### src/rtl/dlatch_ctrl_pkg.sv
// Shared types and helpers for the latch-bank write scheduler.
// Holds the write FSM state encoding and the phase-counter width helper.
package dlatch_ctrl_pkg;

  typedef enum logic [1:0] {IDLE, SETUP, PULSE, HOLD} wr_state_t;

  // Counter must hold the longest phase length minus one; +1 keeps a 1-cycle phase at width 1.
  function automatic int phase_cnt_w(input int setup_cyc, input int pulse_cyc, input int hold_cyc);
    int m;
    m = setup_cyc;
    if (pulse_cyc > m) m = pulse_cyc;
    if (hold_cyc > m) m = hold_cyc;
    return $clog2(m + 1);
  endfunction

endpackage

### src/rtl/rr_arbiter.sv
// Round-robin arbiter: combinational grant from req and the rotating pointer.
// The pointer moves past the winner only when the scheduler strobes advance.
module rr_arbiter #(
  parameter int NREQ = 4,
  localparam int PW = (NREQ > 1) ? $clog2(NREQ) : 1
) (
  input  logic            clk,
  input  logic            rst,
  input  logic [NREQ-1:0] req,
  input  logic            advance,
  output logic [NREQ-1:0] grant,
  output logic [PW-1:0]   grant_idx,
  output logic            grant_valid
);

  logic [PW-1:0] ptr_reg;
  logic [PW-1:0] ptr_next;
  logic [PW-1:0] cand_idx;
  int unsigned   cand;

  // Scan from farthest to nearest offset so the first asserted index at/after ptr wins.
  always_comb begin
    grant_idx   = '0;
    grant_valid = 1'b0;
    cand        = 0;
    cand_idx    = '0;
    for (int i = NREQ - 1; i >= 0; i--) begin
      cand     = (int'(ptr_reg) + i) % NREQ;
      cand_idx = PW'(cand);
      if (req[cand_idx]) begin
        grant_idx   = cand_idx;
        grant_valid = 1'b1;
      end
    end
    grant = grant_valid ? (NREQ'(1) << grant_idx) : '0;
  end

  always_comb begin
    ptr_next = ptr_reg;
    if (advance) begin
      ptr_next = (grant_idx == PW'(NREQ - 1)) ? '0 : grant_idx + 1'b1;
    end
  end

  always_ff @(posedge clk or posedge rst) begin
    if (rst) begin
      ptr_reg <= '0;
    end else begin
      ptr_reg <= ptr_next;
    end
  end

endmodule

### src/rtl/dlatch_bank_wr_ctrl.sv
// Write scheduler for a bank of level-sensitive D latches on a shared data bus.
// Each write runs setup, enable-pulse and hold phases so D never moves while an enable is high.
module dlatch_bank_wr_ctrl
  import dlatch_ctrl_pkg::*;
#(
  parameter int NREQ      = 4,
  parameter int WIDTH     = 8,
  parameter int NLATCH    = 4,
  parameter int SETUP_CYC = 2,
  parameter int PULSE_CYC = 3,
  parameter int HOLD_CYC  = 1,
  localparam int AW = (NLATCH > 1) ? $clog2(NLATCH) : 1
) (
  input  logic                       clk,
  input  logic                       rst,
  input  logic [NREQ-1:0]            req,
  input  logic [NREQ-1:0][AW-1:0]    req_addr,
  input  logic [NREQ-1:0][WIDTH-1:0] req_data,
  output logic [NREQ-1:0]            ack,
  output logic [WIDTH-1:0]           lat_D,
  output logic [NLATCH-1:0]          lat_en,
  output logic                       busy,
  output logic                       err
);

  localparam int CW = phase_cnt_w(SETUP_CYC, PULSE_CYC, HOLD_CYC);
  localparam int PW = (NREQ > 1) ? $clog2(NREQ) : 1;

  wr_state_t         state_reg, state_next;
  logic [CW-1:0]     cnt_reg, cnt_next;
  logic [AW-1:0]     addr_reg, addr_next;
  logic              addr_ok_reg, addr_ok_next;
  logic [WIDTH-1:0]  lat_d_reg, lat_d_next;
  logic [NLATCH-1:0] lat_en_reg, lat_en_next;
  logic [NREQ-1:0]   ack_reg, ack_next;
  logic              err_reg, err_next;
  logic              busy_reg, busy_next;

  logic [NREQ-1:0]   grant;
  logic [PW-1:0]     grant_idx;
  logic              grant_valid;
  logic              advance;
  logic              arb_point;
  logic [NLATCH-1:0] lat_sel;

  rr_arbiter #(.NREQ(NREQ)) u_arb (
    .clk         (clk),
    .rst         (rst),
    .req         (req),
    .advance     (advance),
    .grant       (grant),
    .grant_idx   (grant_idx),
    .grant_valid (grant_valid)
  );

  for (genvar gi = 0; gi < NLATCH; gi++) begin : g_sel
    assign lat_sel[gi] = (addr_reg == AW'(gi));
  end

  always_ff @(posedge clk or posedge rst) begin
    if (rst) begin
      state_reg <= IDLE;
    end else begin
      state_reg <= state_next;
    end
  end

  always_comb begin
    state_next   = state_reg;
    cnt_next     = cnt_reg;
    addr_next    = addr_reg;
    addr_ok_next = addr_ok_reg;
    lat_d_next   = lat_d_reg;
    lat_en_next  = lat_en_reg;
    ack_next     = '0;
    err_next     = 1'b0;
    advance      = 1'b0;
    arb_point    = 1'b0;

    unique case (state_reg)
      IDLE: arb_point = 1'b1;
      SETUP: begin
        if (cnt_reg == '0) begin
          state_next  = PULSE;
          cnt_next    = CW'(PULSE_CYC - 1);
          lat_en_next = addr_ok_reg ? lat_sel : '0;
        end else begin
          cnt_next = cnt_reg - 1'b1;
        end
      end
      PULSE: begin
        if (cnt_reg == '0) begin
          state_next  = HOLD;
          cnt_next    = CW'(HOLD_CYC - 1);
          lat_en_next = '0;
        end else begin
          cnt_next = cnt_reg - 1'b1;
        end
      end
      HOLD: begin
        if (cnt_reg == '0) begin
          arb_point = 1'b1;
        end else begin
          cnt_next = cnt_reg - 1'b1;
        end
      end
      default: state_next = IDLE;
    endcase

    // The only place lat_D changes: the edge that enters SETUP.
    if (arb_point) begin
      if (grant_valid) begin
        state_next   = SETUP;
        cnt_next     = CW'(SETUP_CYC - 1);
        addr_next    = req_addr[grant_idx];
        addr_ok_next = int'(req_addr[grant_idx]) < NLATCH;
        lat_d_next   = req_data[grant_idx];
        ack_next     = grant;
        err_next     = !(int'(req_addr[grant_idx]) < NLATCH);
        advance      = 1'b1;
      end else begin
        state_next = IDLE;
      end
    end

    busy_next = (state_next != IDLE);
  end

  always_ff @(posedge clk or posedge rst) begin
    if (rst) begin
      cnt_reg     <= '0;
      addr_reg    <= '0;
      addr_ok_reg <= 1'b0;
      lat_d_reg   <= '0;
      lat_en_reg  <= '0;
      ack_reg     <= '0;
      err_reg     <= 1'b0;
      busy_reg    <= 1'b0;
    end else begin
      cnt_reg     <= cnt_next;
      addr_reg    <= addr_next;
      addr_ok_reg <= addr_ok_next;
      lat_d_reg   <= lat_d_next;
      lat_en_reg  <= lat_en_next;
      ack_reg     <= ack_next;
      err_reg     <= err_next;
      busy_reg    <= busy_next;
    end
  end

  assign ack    = ack_reg;
  assign lat_D  = lat_d_reg;
  assign lat_en = lat_en_reg;
  assign busy   = busy_reg;
  assign err    = err_reg;

  lat_d_stable_a: assert property (@(posedge clk) disable iff (rst)
    (|lat_en_reg) |=> $stable(lat_d_reg));

  lat_en_onehot_a: assert property (@(posedge clk) disable iff (rst)
    $onehot0(lat_en_reg));

endmodule

### config.mk
export PLATFORM = asap7
export DESIGN_NAME = dlatch_bank_wr_ctrl
export DESIGN_NICKNAME = d
export VERILOG_FILES = /design/src/rtl/dlatch_ctrl_pkg.sv /design/src/rtl/rr_arbiter.sv /design/src/rtl/dlatch_bank_wr_ctrl.sv
export SDC_FILE = /design/constraint.sdc
export NUM_CORES = 1
export LEC_CHECK = 0
export BUFFER_PORTS_ARGS = -buffer_cell BUFx2_ASAP7_75t_R
export CAP_MARGIN = 10
export CORE_MARGIN = 1
export CORE_UTILIZATION = 56
export CORNER = BC
export DETAILED_ROUTE_END_ITERATION = 16
export PLACE_DENSITY = 0.87
export SETUP_SLACK_MARGIN = 10.0
export SLEW_MARGIN = 40
export SYNTH_ARGS = -nofsm -noshare
export SYNTH_HDL_FRONTEND = slang
export SYNTH_HIERARCHICAL = 1
export SYNTH_MINIMUM_KEEP_SIZE = 0
export SYNTH_SLANG_ARGS = --single-unit
### constraint.sdc
# times in ps, capacitances in fF
create_clock -name clk -period 330 [get_ports clk]
set_clock_uncertainty 20 [all_clocks]
set_input_delay 33 -clock clk [delete_from_list [all_inputs] [get_ports clk]]
set_output_delay 33 -clock clk [all_outputs]
set_load 2 [all_outputs]
* Yosys cells after proc, flatten, opt, wreduce, memory -nomap -nowiden
Cells that the tools add are included.
** Storage, ports and cells
- Register bits :: 26
- Input bits :: 46
- Logic and storage cells :: 78
** Cells by class
- Add/subtract/negate cells :: 5
- $lt $le $gt $ge :: 5
- Equal/unequal tests :: 9
- Shift operators :: 1
- Multiplexer cells :: 42
- Reductions and logical operators :: 7
** Operator list (count)
- 2-bit two-way mux :: 14
- 4-bit two-way mux :: 5
- 8-bit binary-select mux with 2-bit select :: 1
- 2-bit by 3-bit < comparator with 1-bit output, second input constant :: 5
- 1-bit two-way mux :: 12
- 2-bit == test, second input constant :: 5
- 1-bit binary-select mux with 2-bit select :: 4
- 8-bit two-way mux :: 1
- 4-bit one-hot mux with 2 select lines :: 1
- 2-bit zero test :: 3
- 2-bit one-hot mux with 3 select lines :: 1
- 2-bit by 1-bit adder with 2-bit output, second input constant :: 2
- 2-bit adder, second input constant :: 2
- 2-bit binary-select mux with 2-bit select :: 1
- 2-bit by 1-bit == test with 1-bit output, second input constant :: 2
- 2-bit != test, second input constant :: 2
- 2-bit one-hot mux with 2 select lines :: 1
- 2-bit nonzero test :: 2
- 1-bit by 2-bit << shifter with 4-bit output, first input constant :: 1
- 3-bit AND reduction :: 1
- 1-bit one-hot mux with 2 select lines :: 1
- 2-bit AND reduction :: 1
- 2-bit by 1-bit subtractor with 2-bit output, second input constant :: 1

* Logic depth before layout (Yosys ltp)
Gate-level depths: netlist (run 1).
- Depth in word-level cells :: 10
- Gate-level depth with buffers :: 9
- Mapped depth without buffers :: 7

* Hierarchy
Netlist (run 1), hierarchy kept.
** Modules (own cells, without submodules)
- dlatch_bank_wr_ctrl :: instances 1, cells each 176, area each 22.132 µm²
- rr_arbiter :: instances 1, cells each 30, area each 3.295 µm²

* Worst setup path after synthesis (run 1)
Ideal clock, no wire load.
- Path kind :: register to register
- From :: register u_arb.ptr_reg[1]
- To :: register lat_d_reg[6], in the netlist lat_D[6]
- Setup time :: 15.1 ps
- Arrival time :: 192.0 ps
- Setup slack :: 102.9 ps
- Cell stages (with the launch flop) :: 9
- Path buffers :: 2
- Cells stage by stage :: DFFASRHQNx1 OA211x2 OA22x2 BUFx6f BUFx2 NAND2x1 OA211x2 OA211x2 AOI21x1
** Between the ends
- Longest elaborated chain between the ends :: 9
- Elaborated cells between the ends (all ways) :: 22
- Classes of those cells :: 3 x add/sub; 18 x mux; 1 x reduce/logical
** Ends and longest elaborated chain
- from (decl) :: RTL line rr_arbiter.sv:16 : logic [PW-1:0] ptr_reg;
- from (signal assigned) :: RTL line rr_arbiter.sv:49 : ptr_reg <= ptr_next;
- 2-bit adder :: RTL line rr_arbiter.sv:28 : cand = (int'(ptr_reg) + i) % NREQ;
- 1-bit binary-select mux with 2-bit select :: RTL line rr_arbiter.sv:30 : if (req[cand_idx]) begin
- 1-bit two-way mux (not written as such) :: RTL line rr_arbiter.sv:30
- 2-bit two-way mux (3 in series) :: RTL line rr_arbiter.sv:30
- 2-bit two-way mux (*) :: RTL line rr_arbiter.sv:30
- via grant_idx[1] :: RTL line dlatch_bank_wr_ctrl.sv:40 : logic [PW-1:0] grant_idx;
- 8-bit binary-select mux with 2-bit select (*) :: RTL line dlatch_bank_wr_ctrl.sv:117 : lat_d_next = req_data[grant_idx];
- 8-bit two-way mux (not written as such) (*) :: RTL line dlatch_bank_wr_ctrl.sv:117
- to (signal assigned) :: RTL line dlatch_bank_wr_ctrl.sv:143 : lat_d_reg <= lat_d_next;
- to (decl) :: RTL line dlatch_bank_wr_ctrl.sv:33 : logic [WIDTH-1:0] lat_d_reg, lat_d_next;
The timed path passes the listed nets; every way through them passes the cells marked *. The select of a mux whose other input is x is not followed.
A chain may end at the register's enable or synchronous reset.

* Worst setup path in the final report (run 1)
Ends and elaborated chain as after synthesis.

==> summary.md, run 1 <==
| Metric | Value |
|---|---|
| Max frequency | 3.72 GHz |
| Total net switching power | 300 uW |
| Warnings from Yosys | 33 |
| Die Y | 8.74 um |
| Post-Syn Instances | 206 |
| Critical path class | reg -> reg |
| DRC viols | 0 |
| # rows | 24 |
| Area share of fa/ha/maj cells after synthesis | 0.516% |
| Slew HR | 55.1% |
| Top cells by area, synth | DFFASRHQNx1, OA211x2, INVx1 |
| Primary FF master, synth | DFFASRHQNx1 |
| # diodes | 0 |
| Initial Util | 58.6% |
| TritonCTS clock tree | built |
| RD Place Congestion | 0.489 |
| Main combinational cell family by area after synthesis | compound AO/OA/AOI/OAI gates |
| Register area share after synthesis | 38.8% |
| Vias per inst | 5.87 |
| M2 WL | 155 um |
| Top cell type's share of synthesized area | 38.8% |
| Post-cts gate resize count | 0 |
| CTS sink count | 26 |
| Overflow after GRT | 0 |
| Largest register FFs | 8 |
| Tot Pwr | 733 uW |
| First-pass GRT wire length | 789 um |
| Flop2flop setup slack | 61 ps |
| Post-synth ARST share | 100% |
| Clk pin slew, worst setup/hold paths | 32 ps |
| Status | complete, no violations |
| PortBufs | 62 |
| Placed inst area | 31.5 sq um |
| Worst Path Arrival | 272 ps |
| DP Wirelength | 392 um |
| CTS max path bufs | 2 |
| Finished Layout Cells | 337 |
| Clk root buf | BUFx2 |
| RSZ-0062 raised after global routing | no |
| Final Hold Vio Count | 0 |
| Least-Margin Pin Slew | 144 ps |
| Req. time, crit path | 333 ps |
| Post-Layout Inst Area | 32.0 sq um |
| Post-synthesis simple-gate area fraction | 15.8% |
| Xor and xnor area share after synthesis | 1.95% |
| Core box area | 43.4 sq um |
| Crit path max fanout | 15 |
| Latest clock arrival within the worst-skew pair | 37 ps |
| Total negative setup slack | 0 ps |
| Die Wd | 8.74 um |
| R2R depth | 7 |
| Layout Nets | 336 |
| LEAKAGE | 0.0158 uW |
| Int Pwr | 433 uW |
| I/O pin count | 64 |
| Fin. max-slew vios | 0 |
| Sequential share of power | 33.2% |
| Via count | 1978 |
| Final Cycle Share | 81.5% |
| Detail Route Antenna Nets | 0 |
| Die area | 76.4 sq um |
| CP startpoint kind | register |
| Synthesized area | 25.4 sq um |
| Cts bufs inserted | 3 |
| Initial DRC Count | 48 |
| Clock power share | 6.8% |
| VDD IR-drop max | 0.00510 V |
| MaxCap Viol Count | 0 |
| Cells after DPL | 330 |
| Syn Area/Cell | 0.123 sq um |
| Max H-tree Level | 1 |
| Combinational fraction of design power | 60.1% |
| Synth unique cells | 34 |
| Cell taking the most area after synthesis | DFFASRHQNx1 |
| Synth-to-layout area growth | 25.7% |
| Fin crit period | 269 ps |
| R2R Path End | lat_D[6] |
| Proportion of layout cells with a drive suffix above 1 | 42.2% |
| Largest net degree at the start of global routing | 42 |
| Worst min path class | in -> async |
| GRT Total Usage | 7.81% |
| Yosys reg bits | 26 |
| Final wirelength | 466 um |
| Sw Share | 40.9% |
| Pwr dens | 22900 nW/um^2 |
| Drt pass-1 iters | 4 |
| Vias in the first global route | 1920 |
| Routed wire length on M4 | 49 um |
| M3 Routed Length | 228 um |
| Reg2reg start | u_arb/ptr_reg[1] |
| Crit. End Element | register |
| Average wire per standard cell | 1.38 um |
| Final Setup Violations | 0 |
| Post-synthesis compound-gate area fraction | 28.4% |
[layout by cell type, fill, tap and decap left out, types with 2 or more instances in the layout]
cell / instances
BUFx2: 68
INVx1: 55
OA211x2: 31
NAND2x1: 26
DFFASRHQNx1: 26
TIEHIx1: 26
AOI21x1: 11
AND2x2: 5
OA21x2: 4
AND3x1: 4
OAI22x1: 3
AO21x1: 3
AO32x1: 3
NOR2x1: 2
AO221x2: 2
INVx3: 2
BUFx3: 2
[cell usage after synthesis, drive strengths merged, types with 2 or more instances]
cell type  number
AND2            6
TIEHI           2
AO32            3
INV            56
AOI21          11
XOR2            2
AO221           3
NOR2            2
BUF            12
OAI22           3
OR2             2
AO21            4
OA21            4
AND3            4
DFFASRHQN      26
OA211          31
NAND2          26
[per-layer routing]
layer	part of all wire [%]	vias up	global-route usage, %
M2	33	1024	14.9
M3	49	115	16.0
M7	0	-	0
M5	7.1	0	4.04
M6	0	0	0
M4	11	32	3.38
M1	-	807	-
[logic make-up after synthesis]
kind of cell,Yosys count
compound gates,61
xor+xnor,3
fa+ha+maj,1
buf+inv,68
flops,26
other cells,3
simple gates,44
[power by group through the flow]
stage	Clock (uW)	Combinational, uW	Sequential (uW)
finish	49.5	441	243
global route	53.3	461	247
CTS	50.4	442	243
detailed placement	0	442	247
global placement	0	435	246
floorplan	0	397	233
[what timing repair did]
action,CTS,global route
setup buffers,0,0
hold buffers,3,0
setup endpoints to repair,0,0
endpoints found under the hold margin,2,0
[worst max-delay path: stages (launching register included)]
cell and delay (ps):
DFFASRHQNx1 55, INVx1 11, AO221x2 27, AOI22x1 34
INVx1 33, OA211x2 39, OA211x2 24, AOI21x1 10
[worst max path at each step]
stage                                start       end  slack [ps]  cells past startpoint
after CTS                 u_arb/ptr_reg[1]  lat_D[6]          63                      7
after detailed placement  u_arb/ptr_reg[1]  lat_D[6]          70                      7
after global placement    u_arb/ptr_reg[1]  lat_D[6]          71                      7
after floorplan           u_arb/ptr_reg[1]  lat_D[6]         103                      8
after global routing      u_arb/ptr_reg[1]  lat_D[6]          54                      7
final                     u_arb/ptr_reg[1]  lat_D[6]          61                      7
[stage by stage]
stage          hold WS [ps]  setup WS (ps)  util, %
6_report               4.86           61.0     73.7
5_1_grt                3.49           53.7     73.7
4_1_cts                4.42           63.0     73.7
3_5_place_dp           14.8           69.9     72.5
3_3_place_gp           14.6           71.5     72.5
2_1_floorplan        -0.111            103        -
[cell type report]
cell class | count | area, sq um
Multi-Input combinational cell | 109 | 11.9
Fill cell | 254 | 11.4
Sequential cell | 26 | 9.86
Timing Repair Buffer | 67 | 4.91
Inverter | 56 | 2.48
Tap cell | 48 | 1.40
Tie cell | 27 | 1.18
Clock buffer | 3 | 0.219
Clock inverter | 1 | 0.0729
Power figures use the tool's default switching activity.
==> run 2: changes to the inputs <==
--- a/config.mk
+++ b/config.mk
@@ -8,10 +8,10 @@
 export BUFFER_PORTS_ARGS = -buffer_cell BUFx2_ASAP7_75t_R
 export CAP_MARGIN = 10
 export CORE_MARGIN = 1
-export CORE_UTILIZATION = 56
+export CORE_UTILIZATION = 47
 export CORNER = BC
 export DETAILED_ROUTE_END_ITERATION = 16
-export PLACE_DENSITY = 0.87
+export PLACE_DENSITY = 0.78
 export SETUP_SLACK_MARGIN = 10.0
 export SLEW_MARGIN = 40
 export SYNTH_ARGS = -nofsm -noshare
==> constraint.sdc (replaced) <==
# times in ps, capacitances in fF
create_clock -name clk -period 235 [get_ports clk]
set_clock_uncertainty 20 [all_clocks]
set_input_delay 23.5 -clock clk [delete_from_list [all_inputs] [get_ports clk]]
set_output_delay 23.5 -clock clk [all_outputs]
set_load 2 [all_outputs]
==> summary.md, run 2 (synthesis results as in run 1) <==
| Metric | Value |
|---|---|
| Die Wd | 9.36 um |
| VDD IR-drop max | 0.00664 V |
| Crit path max fanout | 21 |
| Fin. max-slew vios | 0 |
| Critical path class | reg -> reg |
| Clk root buf | BUFx2 |
| TritonCTS clock tree | built |
| Final Setup Violations | 0 |
| Vias in the first global route | 2004 |
| Req. time, crit path | 239 ps |
| DP Wirelength | 409 um |
| I/O pin count | 64 |
| # rows | 26 |
| Core box area | 51.2 sq um |
| DRC viols | 0 |
| MaxCap Viol Count | 0 |
| Largest register FFs | 8 |
| LEAKAGE | 0.0168 uW |
| Cts bufs inserted | 3 |
| Overflow after GRT | 0 |
| Status | complete, no violations |
| Synth-to-layout area growth | 30.2% |
| Commonest non-fill, non-tap cell in the layout | BUFx2 |
| Total negative setup slack | 0 ps |
| Die area | 87.5 sq um |
| CP startpoint kind | register |
| Max frequency | 4.45 GHz |
| RSZ-0062 raised after global routing | yes |
| Final wirelength | 507 um |
| Final hold slack | 7.69 ps |
| Largest net degree at the start of global routing | 25 |
| CTS max path bufs | 2 |
| GRT Total Usage | 7.23% |
| Clk pin slew, worst setup/hold paths | 30 ps |
| Pwr dens | 32200 nW/um^2 |
| Initial Util | 49.7% |
| Detail Route Antenna Nets | 0 |
| Vias per inst | 5.86 |
| Initial DRC Count | 39 |
| Layout Nets | 345 |
| Die Y | 9.36 um |
| Worst min path class | in -> reg |
| First-pass GRT wire length | 827 um |
| Fin crit period | 225 ps |
| Drt pass-1 iters | 2 |
| Slew HR | 53.5% |
| Latest clock arrival within the worst-skew pair | 36 ps |
| Crit. End Element | register |
| Least-Margin Pin Slew | 149 ps |
| Most frequent cells in the layout | BUFx2, INVx1, OA211x2 |
| CTS sink count | 26 |
| Proportion of layout cells with a drive suffix above 1 | 44.1% |
| Worst Path Arrival | 228 ps |
| Via count | 2044 |
| Final Hold Vio Count | 0 |
| # diodes | 0 |
| Final Cycle Share | 95.7% |
| Average wire per standard cell | 1.45 um |
| Fill cell count | 291 |
| Max H-tree Level | 1 |
| RD Place Congestion | 0.518 |
| PortBufs | 62 |
-- run 2: changes by cell type in the layout (fill, tap and decap cells not counted), sizes merged --
cell / change
BUF: +9
INV: -1
-- run 2: layer usage --
layer | track usage, % | part of all wire, % | up-vias | wire [um]
M3 | 14.5 | 48 | 128 | 242
M4 | 2.58 | 10 | 33 | 51
M6 | 0 | 0 | 0 | 0
M7 | 0 | 0 | - | 0
M2 | 14.5 | 35 | 1059 | 179
M5 | 3.82 | 6.3 | 0 | 32
M1 | - | - | 824 | -
-- run 2: layout make-up --
type,instances,area [sq um],area share (%)
Clock buffer,3,0.219,0.661
Inverter,56,2.49,7.53
Multi-Input combinational cell,109,11.9,35.8
Sequential cell,26,9.86,29.8
Tap cell,52,1.52,4.58
Tie cell,27,1.18,3.57
Timing Repair Buffer,76,5.98,18.1
-- run 2: report_power, final --
group / total, uW / internal [uW] / switching, uW
registers: 328 / 265 / 62.3
clock network: 64.7 / 17.6 / 47.1
logic: 674 / 352 / 321
-- run 2: repair_timing --
item | CTS | global route
cloned | 0 | 1
hold endpoints to repair | 2 | 0
gates resized for setup | 0 | 3
hold buffers | 4 | 0
endpoints found under the setup margin | 8 | 10
pin swaps | 0 | 1
setup buffers | 1 | 1
-- run 2: final timing paths --
| kind | startpoint | to | slack, ps | cells past startpoint |
|---|---|---|---|---|
| min reg2reg | lat_en[1] | lat_en[1] | 19 | 1 |
| min | req_data[15] | lat_D[7] | 8 | 5 |
| min in group asynchronous | rst | u_arb/ptr_reg[1] | 10 | 6 |
| max reg2reg | u_arb/ptr_reg[1] | lat_D[0] | 10 | 7 |
| max in group asynchronous | rst | lat_D[0] | 144 | 4 |
| max | u_arb/ptr_reg[1] | lat_D[0] | 10 | 7 |
-- run 2: metrics by stage --
step                      util [%]  worst slack [ps]  total power [uW]  cell area (sq um)  instances
final                         64.7              10.2              1070               33.1        349
after global routing          64.7              5.19              1110               33.1        349
after global placement        62.9              16.7               980               32.2        339
after detailed placement      62.9              14.7               987               32.2        339
after CTS                     64.1              10.9              1050               32.8        347
after floorplan                  -              10.8               887               26.5        230
-- run 2: worst max-delay path: stages, from the launching register on --
cell         delay [ps]
DFFASRHQNx1          52
OA211x2              24
OA22x2               27
BUFx12f              20
NAND2x1               7
OA211x2              25
OA211x2              23
AOI21x1               9
==> run 3: changes to the inputs <==
--- a/config.mk
+++ b/config.mk
@@ -7,11 +7,13 @@
 export LEC_CHECK = 0
 export BUFFER_PORTS_ARGS = -buffer_cell BUFx2_ASAP7_75t_R
 export CAP_MARGIN = 10
+export CELL_PAD_IN_SITES_DETAIL_PLACEMENT = 0
+export CELL_PAD_IN_SITES_GLOBAL_PLACEMENT = 1
 export CORE_MARGIN = 1
-export CORE_UTILIZATION = 47
+export CORE_UTILIZATION = 36
 export CORNER = BC
 export DETAILED_ROUTE_END_ITERATION = 16
-export PLACE_DENSITY = 0.78
+export PLACE_DENSITY_LB_ADDON = 0.1
 export SETUP_SLACK_MARGIN = 10.0
 export SLEW_MARGIN = 40
 export SYNTH_ARGS = -nofsm -noshare
==> constraint.sdc (replaced) <==
# times in ps, capacitances in fF
create_clock -name clk -period 235 [get_ports clk]
set_clock_uncertainty 20 [all_clocks]
set_input_delay 23.5 -clock clk [delete_from_list [all_inputs] [get_ports clk]]
set_output_delay 23.5 -clock clk [all_outputs]
set_load 0.5 [all_outputs]
==> summary.md, run 3 (synthesis results as in run 1) <==
| Metric | Value |
|---|---|
| LEAKAGE | 0.0169 uW |
| Final Cycle Share | 94.0% |
| Die area | 108 sq um |
| Total negative setup slack | 0 ps |
| Synth-to-layout area growth | 32.1% |
| Proportion of layout cells with a drive suffix above 1 | 44.7% |
| DP Wirelength | 420 um |
| Req. time, crit path | 238 ps |
| Status | complete, no violations |
| Final Setup Violations | 0 |
| Vias in the first global route | 1928 |
| Slowest cell on the critical path | DFFASRHQNx1 |
| R2R Path End | lat_D[6] |
| Max H-tree Level | 1 |
| Crit path max fanout | 10 |
| Crit. End Element | register |
| Initial DRC Count | 38 |
| Most frequent CP cell | OA211x2 |
| Largest net degree at the start of global routing | 25 |
| CP startpoint kind | register |
| TritonCTS clock tree | built |
| Cts bufs inserted | 3 |
| R2R depth | 7 |
| Die Y | 10.4 um |
| Core box area | 67.8 sq um |
| Clk root buf | BUFx2 |
| M3 Routed Length | 234 um |
| CP Cell Sequence | OA211x2, OA22x2, BUFx6f, NAND2x1, OA211x2, OA211x2, AOI21x1 |
| Most frequent cells in the layout | BUFx2, INVx1, OA211x2 |
| GRT Total Usage | 6.08% |
| Layout Nets | 347 |
| Latest clock arrival within the worst-skew pair | 37 ps |
| Worst min path class | in -> reg |
| # rows | 30 |
| Pwr dens | 31700 nW/um^2 |
| Vias per inst | 5.55 |
| Least-Margin Pin Slew | 142 ps |
| Drt pass-1 iters | 3 |
| Worst Path Arrival | 224 ps |
| CTS sink count | 26 |
| M2 WL | 199 um |
| Critical path buffers and inverters | 1 |
| Die Wd | 10.4 um |
| Clk pin slew, worst setup/hold paths | 32 ps |
| Fin crit period | 221 ps |
| Slew HR | 55.6% |
| DRC viols | 0 |
| RSZ-0062 raised after global routing | yes |
| Delay-heaviest family, CP | compound AO/OA/AOI/OAI gates |
| Final wirelength | 514 um |
| Fin. max-slew vios | 0 |
| Worst hold endpoint | lat_D[7] |
| Reg2reg start | u_arb/ptr_reg[1] |
| I/O pin count | 64 |
| Via count | 1997 |
| Crit-path max cell delay | 53 ps |
| Final hold slack | 6.95 ps |
| MaxCap Viol Count | 0 |
| Average wire per standard cell | 1.43 um |
| First-pass GRT wire length | 864 um |
| Routed wire length on M4 | 51 um |
| Final Hold Vio Count | 0 |
| Fill cell count | 424 |
| VDD IR-drop max | 0.00500 V |
| Hold path start | req_data[15] |
| RD Place Congestion | 0.558 |
| # diodes | 0 |
| Commonest non-fill, non-tap cell in the layout | BUFx2 |
| CTS max path bufs | 2 |
| PortBufs | 62 |
| Max frequency | 4.53 GHz |
| Overflow after GRT | 0 |
| Flop2flop setup slack | 14 ps |
| Critical path class | reg -> reg |
| Initial Util | 37.5% |
| Largest register FFs | 8 |
| Detail Route Antenna Nets | 0 |
| Worst Hold Path Cells | 5 |
==> run 3: how the worst max path moves through the flow <==
stage                          start  cells after the start          end
floorplan           u_arb/ptr_reg[1]                      7  addr_reg[1]
global placement    u_arb/ptr_reg[1]                      7     lat_D[6]
detailed placement  u_arb/ptr_reg[1]                      7     lat_D[2]
CTS                 u_arb/ptr_reg[0]                      6     lat_D[4]
global route        u_arb/ptr_reg[1]                      7     lat_D[4]
finish              u_arb/ptr_reg[1]                      7     lat_D[6]
==> run 3: through the flow <==
step	instance area (sq um)	std cells	setup slack [ps]	utilization, %	power, uW
2_1_floorplan	26.5	230	10.8	-	862
3_3_place_gp	32.5	349	15.7	47.9	967
3_5_place_dp	32.5	349	13.6	47.9	969
4_1_cts	33.4	359	12.9	49.2	1060
5_1_grt	33.6	360	8.05	49.5	1120
6_report	33.6	360	14.1	49.5	1070
==> run 3: final cells by class <==
cell class                 instances  area [sq um]  area share, %
sequential                        26          9.86           29.3
timing repair buffer              78          6.07           18.1
tie                               27          1.18           3.52
inverter                          56          2.49           7.42
multi-input combinational        109          11.9           35.3
clock buffer                       4         0.394           1.17
tap                               60          1.75           5.21
==> run 3: metal layers <==
metal  vias to the layer above  global-route usage (%)  part of all wire, %
M7                           -                       0                    0
M6                           0                       0                    0
M4                          31                    2.73                  9.9
M1                         829                       -                    -
M2                        1025                    13.7                   39
M3                         112                    11.0                   46
M5                           0                    2.73                  5.6
==> run 3: report_power, final <==
group	total, uW	internal [uW]	switching, uW
Clock	86.1	36.7	49.4
Sequential	328	265	62.0
Combinational	653	357	296
Total	1070	659	407
==> run 3: tightest hold or removal path, delay by kind of cell <==
family / cells / cell delay [ps]
compound gates: 3 / 41
buf+inv: 2 / 15
==> run 3: what timing repair did <==
action	CTS	global route
endpoints found under the setup margin	9	9
gates cloned	0	1
setup buffers	2	0
endpoints found under the hold margin	12	0
hold buffers	4	0
resized for setup	1	6
